<file path="src/rtl/bpu_pkg.sv">
// Shared definitions for the branch predictor: 2-bit counter
// encodings, the reset state, and the saturating update function.
package bpu_pkg;

    localparam logic [1:0] SNT = 2'd0;
    localparam logic [1:0] WNT = 2'd1;
    localparam logic [1:0] WT  = 2'd2;
    localparam logic [1:0] ST  = 2'd3;

    // Counter value after reset and reported on a lookup miss
    localparam logic [1:0] CNT_RST = WNT;

    // Counter value given to a freshly allocated entry
    localparam logic [1:0] CNT_ALLOC = WT;

    function automatic logic [1:0] sat_next(
        input logic [1:0] state,
        input logic       taken
    );
        logic [1:0] nxt;
        nxt = state;
        if (taken) begin
            if (state != ST)
                nxt = state + 2'd1;
        end else begin
            if (state != SNT)
                nxt = state - 2'd1;
        end
        return nxt;
    endfunction

endpackage

</file>
<file path="src/rtl/btb_entry_array.sv">
// Direct-mapped BTB storage: two asynchronous read ports (fetch
// lookup and EX update), one synchronous write port, async reset.
module btb_entry_array
    import bpu_pkg::*;
#(
    parameter int PC_W  = 10,
    parameter int IDX_W = 4
) (
    input  logic                   clk,
    input  logic                   rst,
    input  logic [IDX_W-1:0]       i_lk_idx,
    output logic                   o_lk_valid,
    output logic [PC_W-IDX_W-1:0]  o_lk_tag,
    output logic [PC_W-1:0]        o_lk_target,
    output logic [1:0]             o_lk_state,
    input  logic [IDX_W-1:0]       i_up_idx,
    output logic                   o_up_valid,
    output logic [PC_W-IDX_W-1:0]  o_up_tag,
    output logic [PC_W-1:0]        o_up_target,
    output logic [1:0]             o_up_state,
    input  logic                   i_we,
    input  logic [IDX_W-1:0]       i_wr_idx,
    input  logic [PC_W-IDX_W-1:0]  i_wr_tag,
    input  logic [PC_W-1:0]        i_wr_target,
    input  logic [1:0]             i_wr_state
);

    localparam int DEPTH = 1 << IDX_W;
    localparam int TAG_W = PC_W - IDX_W;

    logic             r_valid  [DEPTH];
    logic [TAG_W-1:0] r_tag    [DEPTH];
    logic [PC_W-1:0]  r_target [DEPTH];
    logic [1:0]       r_state  [DEPTH];

    assign o_lk_valid  = r_valid[i_lk_idx];
    assign o_lk_tag    = r_tag[i_lk_idx];
    assign o_lk_target = r_target[i_lk_idx];
    assign o_lk_state  = r_state[i_lk_idx];

    assign o_up_valid  = r_valid[i_up_idx];
    assign o_up_tag    = r_tag[i_up_idx];
    assign o_up_target = r_target[i_up_idx];
    assign o_up_state  = r_state[i_up_idx];

    // Entry storage: clear everything on reset, write one entry per cycle
    always_ff @(posedge clk or posedge rst) begin
        if (rst) begin
            for (int i = 0; i < DEPTH; i++) begin
                r_valid[i]  <= 1'b0;
                r_tag[i]    <= '0;
                r_target[i] <= '0;
                r_state[i]  <= CNT_RST;
            end
        end else if (i_we) begin
            r_valid[i_wr_idx]  <= 1'b1;
            r_tag[i_wr_idx]    <= i_wr_tag;
            r_target[i_wr_idx] <= i_wr_target;
            r_state[i_wr_idx]  <= i_wr_state;
        end
    end

endmodule

</file>
<file path="src/rtl/branch_target_buffer.sv">
// Branch target buffer top: zero-latency fetch lookup, EX-driven
// training with allocate-on-taken, and saturating statistics.
module branch_target_buffer
    import bpu_pkg::*;
#(
    parameter int PC_W   = 10,
    parameter int IDX_W  = 4,
    parameter int STAT_W = 16
) (
    input  logic              clk,
    input  logic              rst,
    input  logic [PC_W-1:0]   lookup_pc,
    input  logic              hold,
    output logic              pred_hit,
    output logic              prediction,
    output logic [PC_W-1:0]   pred_target,
    output logic [1:0]        pred_state,
    input  logic              update_en,
    input  logic [PC_W-1:0]   update_pc,
    input  logic              update_taken,
    input  logic [PC_W-1:0]   update_target,
    input  logic              update_mispredict,
    output logic [STAT_W-1:0] stat_lookups,
    output logic [STAT_W-1:0] stat_mispredicts
);

    localparam int TAG_W = PC_W - IDX_W;

    logic [IDX_W-1:0] w_lk_idx;
    logic [TAG_W-1:0] w_lk_tag;
    logic             w_lk_valid;
    logic [TAG_W-1:0] w_lk_etag;
    logic [PC_W-1:0]  w_lk_target;
    logic [1:0]       w_lk_state;
    logic             w_lk_hit;

    logic [IDX_W-1:0] w_up_idx;
    logic [TAG_W-1:0] w_up_tag;
    logic             w_up_valid;
    logic [TAG_W-1:0] w_up_etag;
    logic [PC_W-1:0]  w_up_target;
    logic [1:0]       w_up_state;
    logic             w_up_hit;

    logic             w_we;
    logic [PC_W-1:0]  w_wr_target;
    logic [1:0]       w_wr_state;

    logic [STAT_W-1:0] r_lookups;
    logic [STAT_W-1:0] r_mispredicts;

    assign w_lk_idx = lookup_pc[IDX_W-1:0];
    assign w_lk_tag = lookup_pc[PC_W-1:IDX_W];
    assign w_up_idx = update_pc[IDX_W-1:0];
    assign w_up_tag = update_pc[PC_W-1:IDX_W];

    btb_entry_array #(
        .PC_W  (PC_W),
        .IDX_W (IDX_W)
    ) u_array (
        .clk         (clk),
        .rst         (rst),
        .i_lk_idx    (w_lk_idx),
        .o_lk_valid  (w_lk_valid),
        .o_lk_tag    (w_lk_etag),
        .o_lk_target (w_lk_target),
        .o_lk_state  (w_lk_state),
        .i_up_idx    (w_up_idx),
        .o_up_valid  (w_up_valid),
        .o_up_tag    (w_up_etag),
        .o_up_target (w_up_target),
        .o_up_state  (w_up_state),
        .i_we        (w_we),
        .i_wr_idx    (w_up_idx),
        .i_wr_tag    (w_up_tag),
        .i_wr_target (w_wr_target),
        .i_wr_state  (w_wr_state)
    );

    assign w_lk_hit = w_lk_valid && (w_lk_etag == w_lk_tag);
    assign w_up_hit = w_up_valid && (w_up_etag == w_up_tag);

    assign pred_hit    = w_lk_hit;
    assign prediction  = w_lk_hit && w_lk_state[1];
    assign pred_target = w_lk_hit ? w_lk_target : '0;
    assign pred_state  = w_lk_hit ? w_lk_state : CNT_RST;

    // Training: hits update the counter, taken misses allocate
    always_comb begin
        w_we        = 1'b0;
        w_wr_target = w_up_target;
        w_wr_state  = w_up_state;
        if (update_en) begin
            if (w_up_hit) begin
                w_we       = 1'b1;
                w_wr_state = sat_next(w_up_state, update_taken);
                if (update_taken)
                    w_wr_target = update_target;
            end else if (update_taken) begin
                w_we        = 1'b1;
                w_wr_state  = CNT_ALLOC;
                w_wr_target = update_target;
            end
        end
    end

    // Statistics counters saturate at all-ones instead of wrapping
    always_ff @(posedge clk or posedge rst) begin
        if (rst) begin
            r_lookups     <= '0;
            r_mispredicts <= '0;
        end else begin
            if (!hold && r_lookups != '1)
                r_lookups <= r_lookups + STAT_W'(1);
            if (update_en && update_mispredict && r_mispredicts != '1)
                r_mispredicts <= r_mispredicts + STAT_W'(1);
        end
    end

    assign stat_lookups     = r_lookups;
    assign stat_mispredicts = r_mispredicts;

endmodule

</file>
<file path="config.mk">
export PLATFORM = asap7
export DESIGN_NAME = branch_target_buffer
export DESIGN_NICKNAME = d
export VERILOG_FILES = /design/src/rtl/bpu_pkg.sv /design/src/rtl/btb_entry_array.sv /design/src/rtl/branch_target_buffer.sv
export SDC_FILE = /design/constraint.sdc
export NUM_CORES = 1
export LEC_CHECK = 0
export ABC_AREA = 1
export ABC_CLOCK_PERIOD_IN_PS = 2020
export BUFFER_PORTS_ARGS = -buffer_cell BUFx4_ASAP7_75t_R
export CORE_UTILIZATION = 49
export CORNER = TC
export DETAILED_ROUTE_END_ITERATION = 7
export GPL_TIMING_DRIVEN = 0
export HOLD_SLACK_MARGIN = 5.0
export PLACE_DENSITY = 0.74
export SYNTH_ARGS = -nofsm -noshare
export SYNTH_HDL_FRONTEND = slang
export SYNTH_SLANG_ARGS = --single-unit
</file>
<file path="constraint.sdc">
# times in ps, capacitances in fF
create_clock -name clk -period 2020 [get_ports clk]
set_clock_uncertainty 20 [all_clocks]
set_input_delay 404 -clock clk [delete_from_list [all_inputs] [get_ports clk]]
set_output_delay 404 -clock clk [all_outputs]
set_load 3 [all_outputs]
</file>
==> results.cfg, run 1 <==
[routing]
drt_pass1_iterations = 5
drt_iter0_markers = 689
vias = 27253
wire_per_inst_um = 3.01
avgViaCountPerCell = 7.99
drt_wl_total_um = 10300
drc = 0
antenna_left = 0

[outcome]
outcome = complete, no violations

[layout]
antenna_cells = 0
layout_commonest_cell = NAND2x1
drive_gt1_frac = 0.167
most-common-layout-cells = 542 x NAND2x1, 395 x INVx1, 336 x DFFASRHQNx1, 336 x TIEHIx1, 305 x OAI21x1
final_util = 0.556
layout.nets = 3192
areaGrowthSynthToFinish_pct = 12.1

[setup_path]
cp_slowest_cell = BUFx2
cp-start-kind = input pin
cp_data_arrival_time_ps = 869
path_max_fanout = 10
crit_type = in2out
cp-end-kind = output pin
cp.required_ps = 1596
cp_common_cell = BUFx2
crit_start = lookup_pc[0]
path_depth = 13
critPathTopFamily = buffers and inverters
rrSetupSlack_ps = 1550
r2r_cells = 15
r2r_start = u_array.r_tag[87]
cpPeakStageDelay_ps = 58
cp_cell_sequence = BUFx2 -> INVx1 -> BUFx2 -> BUFx2 -> AO21x1 -> AND3x1 -> NOR2x1 -> AOI22x1 -> NOR2x1 -> NAND3x1 -> BUFx2 -> NOR3x1 -> BUFx4
cp_num_buf_inv = 6

[sta]
post-route-period-util = 0.640
finalWorstPathRequiredPeriod_ps = 1293
tightestPinTransition_ps = 145
drv_slew = 0
max_freq_mhz = 773
rsz0062_at_grt = no
setup_viol = 0
hold_viol = 0
setup_ws_ps = 727
relSlewSlack = 0.546
fin_worst_hold_slack_ps = 36.5

[global_route]
grt_pass1_wl_um = 14600
grt-ovfl-total = 0
grt_pass1_vias = 23647
grt_max_degree = 56
track_usage = 0.150

[clocking]
cts_sinks = 336
cts_tree = done
post-cts-setup-buffer-count = 0
clk_latency_ps = 96
h-tree-depth = 1
clk_pin_slew_ps = 16
cts_buffers = 21
cts_hold_buf = 0
cts_buffer_depth = 3
post_cts_resized = 0
root_buffer = BUFx8

[floorplanning]
ios = 82
die_h_um = 28.5
fp-row-count = 97
coreArea_um2 = 692
initial_core_util = 0.496
dieArea_um2 = 811
die_w_um = 28.5

[power]
seqPwrFrac = 0.372
p_int_mw = 0.353
power_density_nw_per_um2 = 1520
p_switching_mw = 0.230
p_clk_frac = 0.269
combPwrFrac = 0.359
ir_drop_v = 0.000865
swShare = 0.394
p_leak_nw = 276
p_total_mw = 0.583

[synthesis]
synth_seq_cells = 336
netlist_area_um2 = 343
syn_inst = 2714
synth_cell_types = 38
yosysSeqAreaShare = 0.371
syn_area_per_cell_um2 = 0.127
ys_warn_count = 1

[run]
maxCapViolations = 0

[place]
dpl.hpwl_um = 7590
place_ws_ps = 737
io_buffers = 77
gp_congestion = 0.674

[worst_hold_path]
holdCritStartpoint = stat_mispredicts[14]
min_path_type = reg2reg
hold_depth = 1
sequential cells by signal, summed over array words and instances, names as in the netlist:
name and count:
u_array.r_tag 96, u_array.r_state 32, stat_mispredicts 16, u_array.r_valid 16, stat_lookups 16, u_array.r_target 160
final timing paths:
check                                   endpoint
max                               pred_target[2]
max reg2reg                    u_array.r_tag[65]
min                         stat_mispredicts[14]
max in group asynchronous       u_array.r_tag[2]
min reg2reg                 stat_mispredicts[14]
min in group asynchronous  u_array.r_target[120]
metrics by stage:
| stage | cell area [um^2] | std cells | setup TNS [ps] |
|---|---|---|---|
| final | 385 | 3413 | 0 |
| after global routing | 385 | 3413 | 0 |
| after CTS | 385 | 3413 | 0 |
| after detailed placement | 376 | 3376 | 0 |
| after global placement | 373 | 3369 | -1771 |
| after floorplan | 358 | 3049 | 0 |
cell usage after synthesis, drive strengths merged:
library cell	n	area, um^2
NOR3	17	2.73
AOI221	4	0.816
AO31	1	0.233
AO32	6	0.700
AO221	18	2.62
OAI21	305	35.6
XOR2	23	3.69
INV	398	17.5
AND3	24	2.10
AOI22	7	1.02
XNOR2	2	0.321
AND2	55	5.39
NOR2	150	13.1
OA22	4	0.583
NAND2	559	49.9
DFFASRHQN	336	127
OR3	18	1.57
OA21	92	9.39
OR2	6	0.525
TIEHI	1	0.0437
NAND3	10	1.60
AO21	268	23.4
AO22	64	8.40
OAI22	2	0.292
AOI21	136	15.9
AOI211	1	0.175
OA211	10	1.17
BUF	195	17.0
AND4	2	0.204
logic make-up after synthesis:
logic type             count (synthesis)  synth area share
AO/OA/AOI/OAI                        918             0.292
XOR/XNOR                              25            0.0117
buffers and inverters                593             0.100
flip-flops                           336             0.371
other                                  1          0.000127
AND/OR/NAND/NOR                      841             0.225
routing by layer:
metal	share of wire	routed length, um	global-route usage
M7	0.00097	10	0.000694
M6	0.00097	10	0.000539
M5	0.031	316	0.0299
M4	0.17	1730	0.0484
M3	0.48	4930	0.303
M2	0.32	3280	0.354
cell type report:
type	count	area (um^2)
plain buffers	195	17.0
clock buffers	27	7.41
clock inverters	10	1.41
fillers	3584	307
inverters	398	17.5
multi-input cells	1784	181
flip-flops and latches	336	127
well taps	243	7.09
tie cells	336	14.7
repair buffers	84	10.8
power groups by stage:
stage / Combinational (mW) / Clock, mW / Sequential (mW)
floorplan: 0.172 / 0 / 0.217
global placement: 0.200 / 0 / 0.222
detailed placement: 0.206 / 0 / 0.219
CTS: 0.206 / 0.156 / 0.216
global route: 0.217 / 0.162 / 0.218
finish: 0.209 / 0.157 / 0.217
Note: power is estimated with default switching activity, not from simulation.
==> run 2, diff against run 1 <==
Settings changed: ABC_CLOCK_PERIOD_IN_PS 2020 to 1270.
Clock period 2020 ps to 1270 ps, I/O delays scaled along.
==> results.cfg, run 2 (synthesized netlist as in run 1, its figures left out) <==
[layout]
largest_reg_flops = 160
multi_input_area_um2 = 181
layout.nets = 3189
regMostFlops = u_array.r_target
fillers = 3536
final_cells = 3408
seq_area_um2 = 127
most-common-layout-cells = 542 x NAND2x1, 395 x INVx1, 336 x DFFASRHQNx1, 336 x TIEHIx1, 305 x OAI21x1
drive_gt1_frac = 0.166
reg_top3 = u_array.r_target (160), u_array.r_tag (96), u_array.r_state (32)
antenna_cells = 0
areaGrowthSynthToFinish_pct = 11.7
layout_commonest_cell = NAND2x1

[sta]
relSlewSlack = 0.413
drv_slew = 0
tightestPinTransition_ps = 188
post-route-period-util = 0.775
setup_ws_ps = 285
fin_tns_setup_ps = 0
hold_viol = 0
finalWorstPathRequiredPeriod_ps = 985
max_freq_mhz = 1020
rsz0062_at_grt = no
setup_viol = 0

[clocking]
cts_sinks = 336
post-cts-setup-buffer-count = 0
clk_latency_ps = 96
root_buffer = BUFx8
cts_hold_buf = 0
post_cts_resized = 0
cts_buffer_depth = 3
clk_pin_slew_ps = 24
cts_buffers = 21
cts_tree = done
h-tree-depth = 1

[power]
p_leak_nw = 274
p_switching_mw = 0.368
swShare = 0.398
p_total_mw = 0.925
p_clk_frac = 0.268
ir_drop_v = 0.00124
seqPwrFrac = 0.373
combPwrFrac = 0.359
p_int_mw = 0.556
power_density_nw_per_um2 = 2410

[global_route]
grt-ovfl-total = 0
grt_pass1_vias = 23555
grt_pass1_wl_um = 14600
grt_max_degree = 104
track_usage = 0.149

[setup_path]
cp_cell_sequence = BUFx2 -> INVx1 -> BUFx2 -> BUFx2 -> BUFx2 -> BUFx2 -> AO21x1 -> NAND2x1 -> OA211x2 -> NOR2x1 -> NOR3x1 -> BUFx2 -> BUFx4
cp-end-kind = output pin
cpPeakStageDelay_ps = 57
cp.required_ps = 996
cp_num_buf_inv = 8
path_max_fanout = 10
cp-start-kind = input pin
cp_slowest_cell = BUFx2
crit_type = in2out
critPathTopFamily = buffers and inverters
cp_data_arrival_time_ps = 711
cp_common_cell = BUFx2

[routing]
m4_wirelength_um = 1770
wl_m2_um = 3250
drc = 0
drt_pass1_iterations = 4
avgViaCountPerCell = 8.04
drt_wl_total_um = 10200
drt_iter0_markers = 555
wl_m3_um = 4870
wire_per_inst_um = 2.99
antenna_left = 0
vias = 27394

[floorplanning]
die_h_um = 28.5
die_w_um = 28.5
ios = 82
initial_core_util = 0.496
coreArea_um2 = 692
dieArea_um2 = 811
fp-row-count = 97

[outcome]
outcome = complete, no violations

[worst_hold_path]
min_path_type = reg2reg

[place]
dpl.hpwl_um = 7490
dp_cells = 3373
io_buffers = 77
gp_congestion = 0.661
place_ws_ps = 307

[run]
maxCapViolations = 0
## run 2: cell types whose count changed in the layout (fill, tap and decap cells not counted)
cell	change
BUFx16f	-1
CKINVDCx6p67	+1
BUFx10	+1
CKINVDCx11	-1
INVx8	+1
INVx3	-1
INVx4	-2
BUFx8	-3
BUFx24	-2
INVx13	+1
CKINVDCx8	+1
## run 2: metrics by stage
step           instance area (um^2)  hold WS (ps)   util
2_1_floorplan                   358          35.3      -
3_3_place_gp                    373          36.5  0.539
3_5_place_dp                    375          37.4  0.542
4_1_cts                         384          36.8  0.555
5_1_grt                         384          39.0  0.555
6_report                        384          36.0  0.555
## run 2: path summary, 6_finish.rpt
| path | cells past startpoint | start | slack [ps] | to |
|---|---|---|---|---|
| setup / recovery | 13 | lookup_pc[0] | 285 | pred_state[1] |
| hold / removal | 1 | stat_mispredicts[14] | 36 | stat_mispredicts[14] |
| setup reg to reg | 15 | u_array.r_tag[75] | 806 | u_array.r_tag[66] |
| hold reg to reg | 1 | stat_mispredicts[14] | 36 | stat_mispredicts[14] |
| max in group asynchronous | 5 | rst | 850 | u_array.r_tag[23] |
| min in group asynchronous | 2 | rst | 152 | u_array.r_target[130] |
## run 2: routing by layer
layer / part of all wire / track usage
M2: 0.32 / 0.356
M3: 0.48 / 0.301
M4: 0.17 / 0.0487
M5: 0.029 / 0.0274
M6: 0.00059 / 0
M7: 0.000098 / 0
## run 2: power groups by stage
| stage | clock [mW] | combinational (mW) | sequential, mW |
|---|---|---|---|
| detailed placement | 0 | 0.326 | 0.349 |
| finish | 0.248 | 0.332 | 0.344 |
| global route | 0.256 | 0.345 | 0.347 |
| global placement | 0 | 0.319 | 0.350 |
| floorplan | 0 | 0.274 | 0.344 |
| CTS | 0.247 | 0.327 | 0.344 |
## run 2: area by class of cell
cell class / instances / area share
Tie cell: 336 / 0.0383
Multi-Input combinational cell: 1784 / 0.473
Inverter: 398 / 0.0458
Timing Repair Buffer: 81 / 0.0250
Clock inverter: 10 / 0.00460
Clock buffer: 25 / 0.0185
Buffer: 195 / 0.0444
Tap cell: 243 / 0.0185
Sequential cell: 336 / 0.332
## run 2: worst reg2reg max path, stage by stage (launching register included)
cell         delay [ps]
DFFASRHQNx1          74
INVx1                29
NAND2x1              16
AOI21x1              15
OAI21x1              13
NAND2x1              22
OAI21x1              19
NAND2x1              23
NOR2x1               16
NAND2x1              25
OAI21x1              25
BUFx6f               35
NAND2x2              34
BUFx3                41
NAND2x1              23
OAI21x1              11
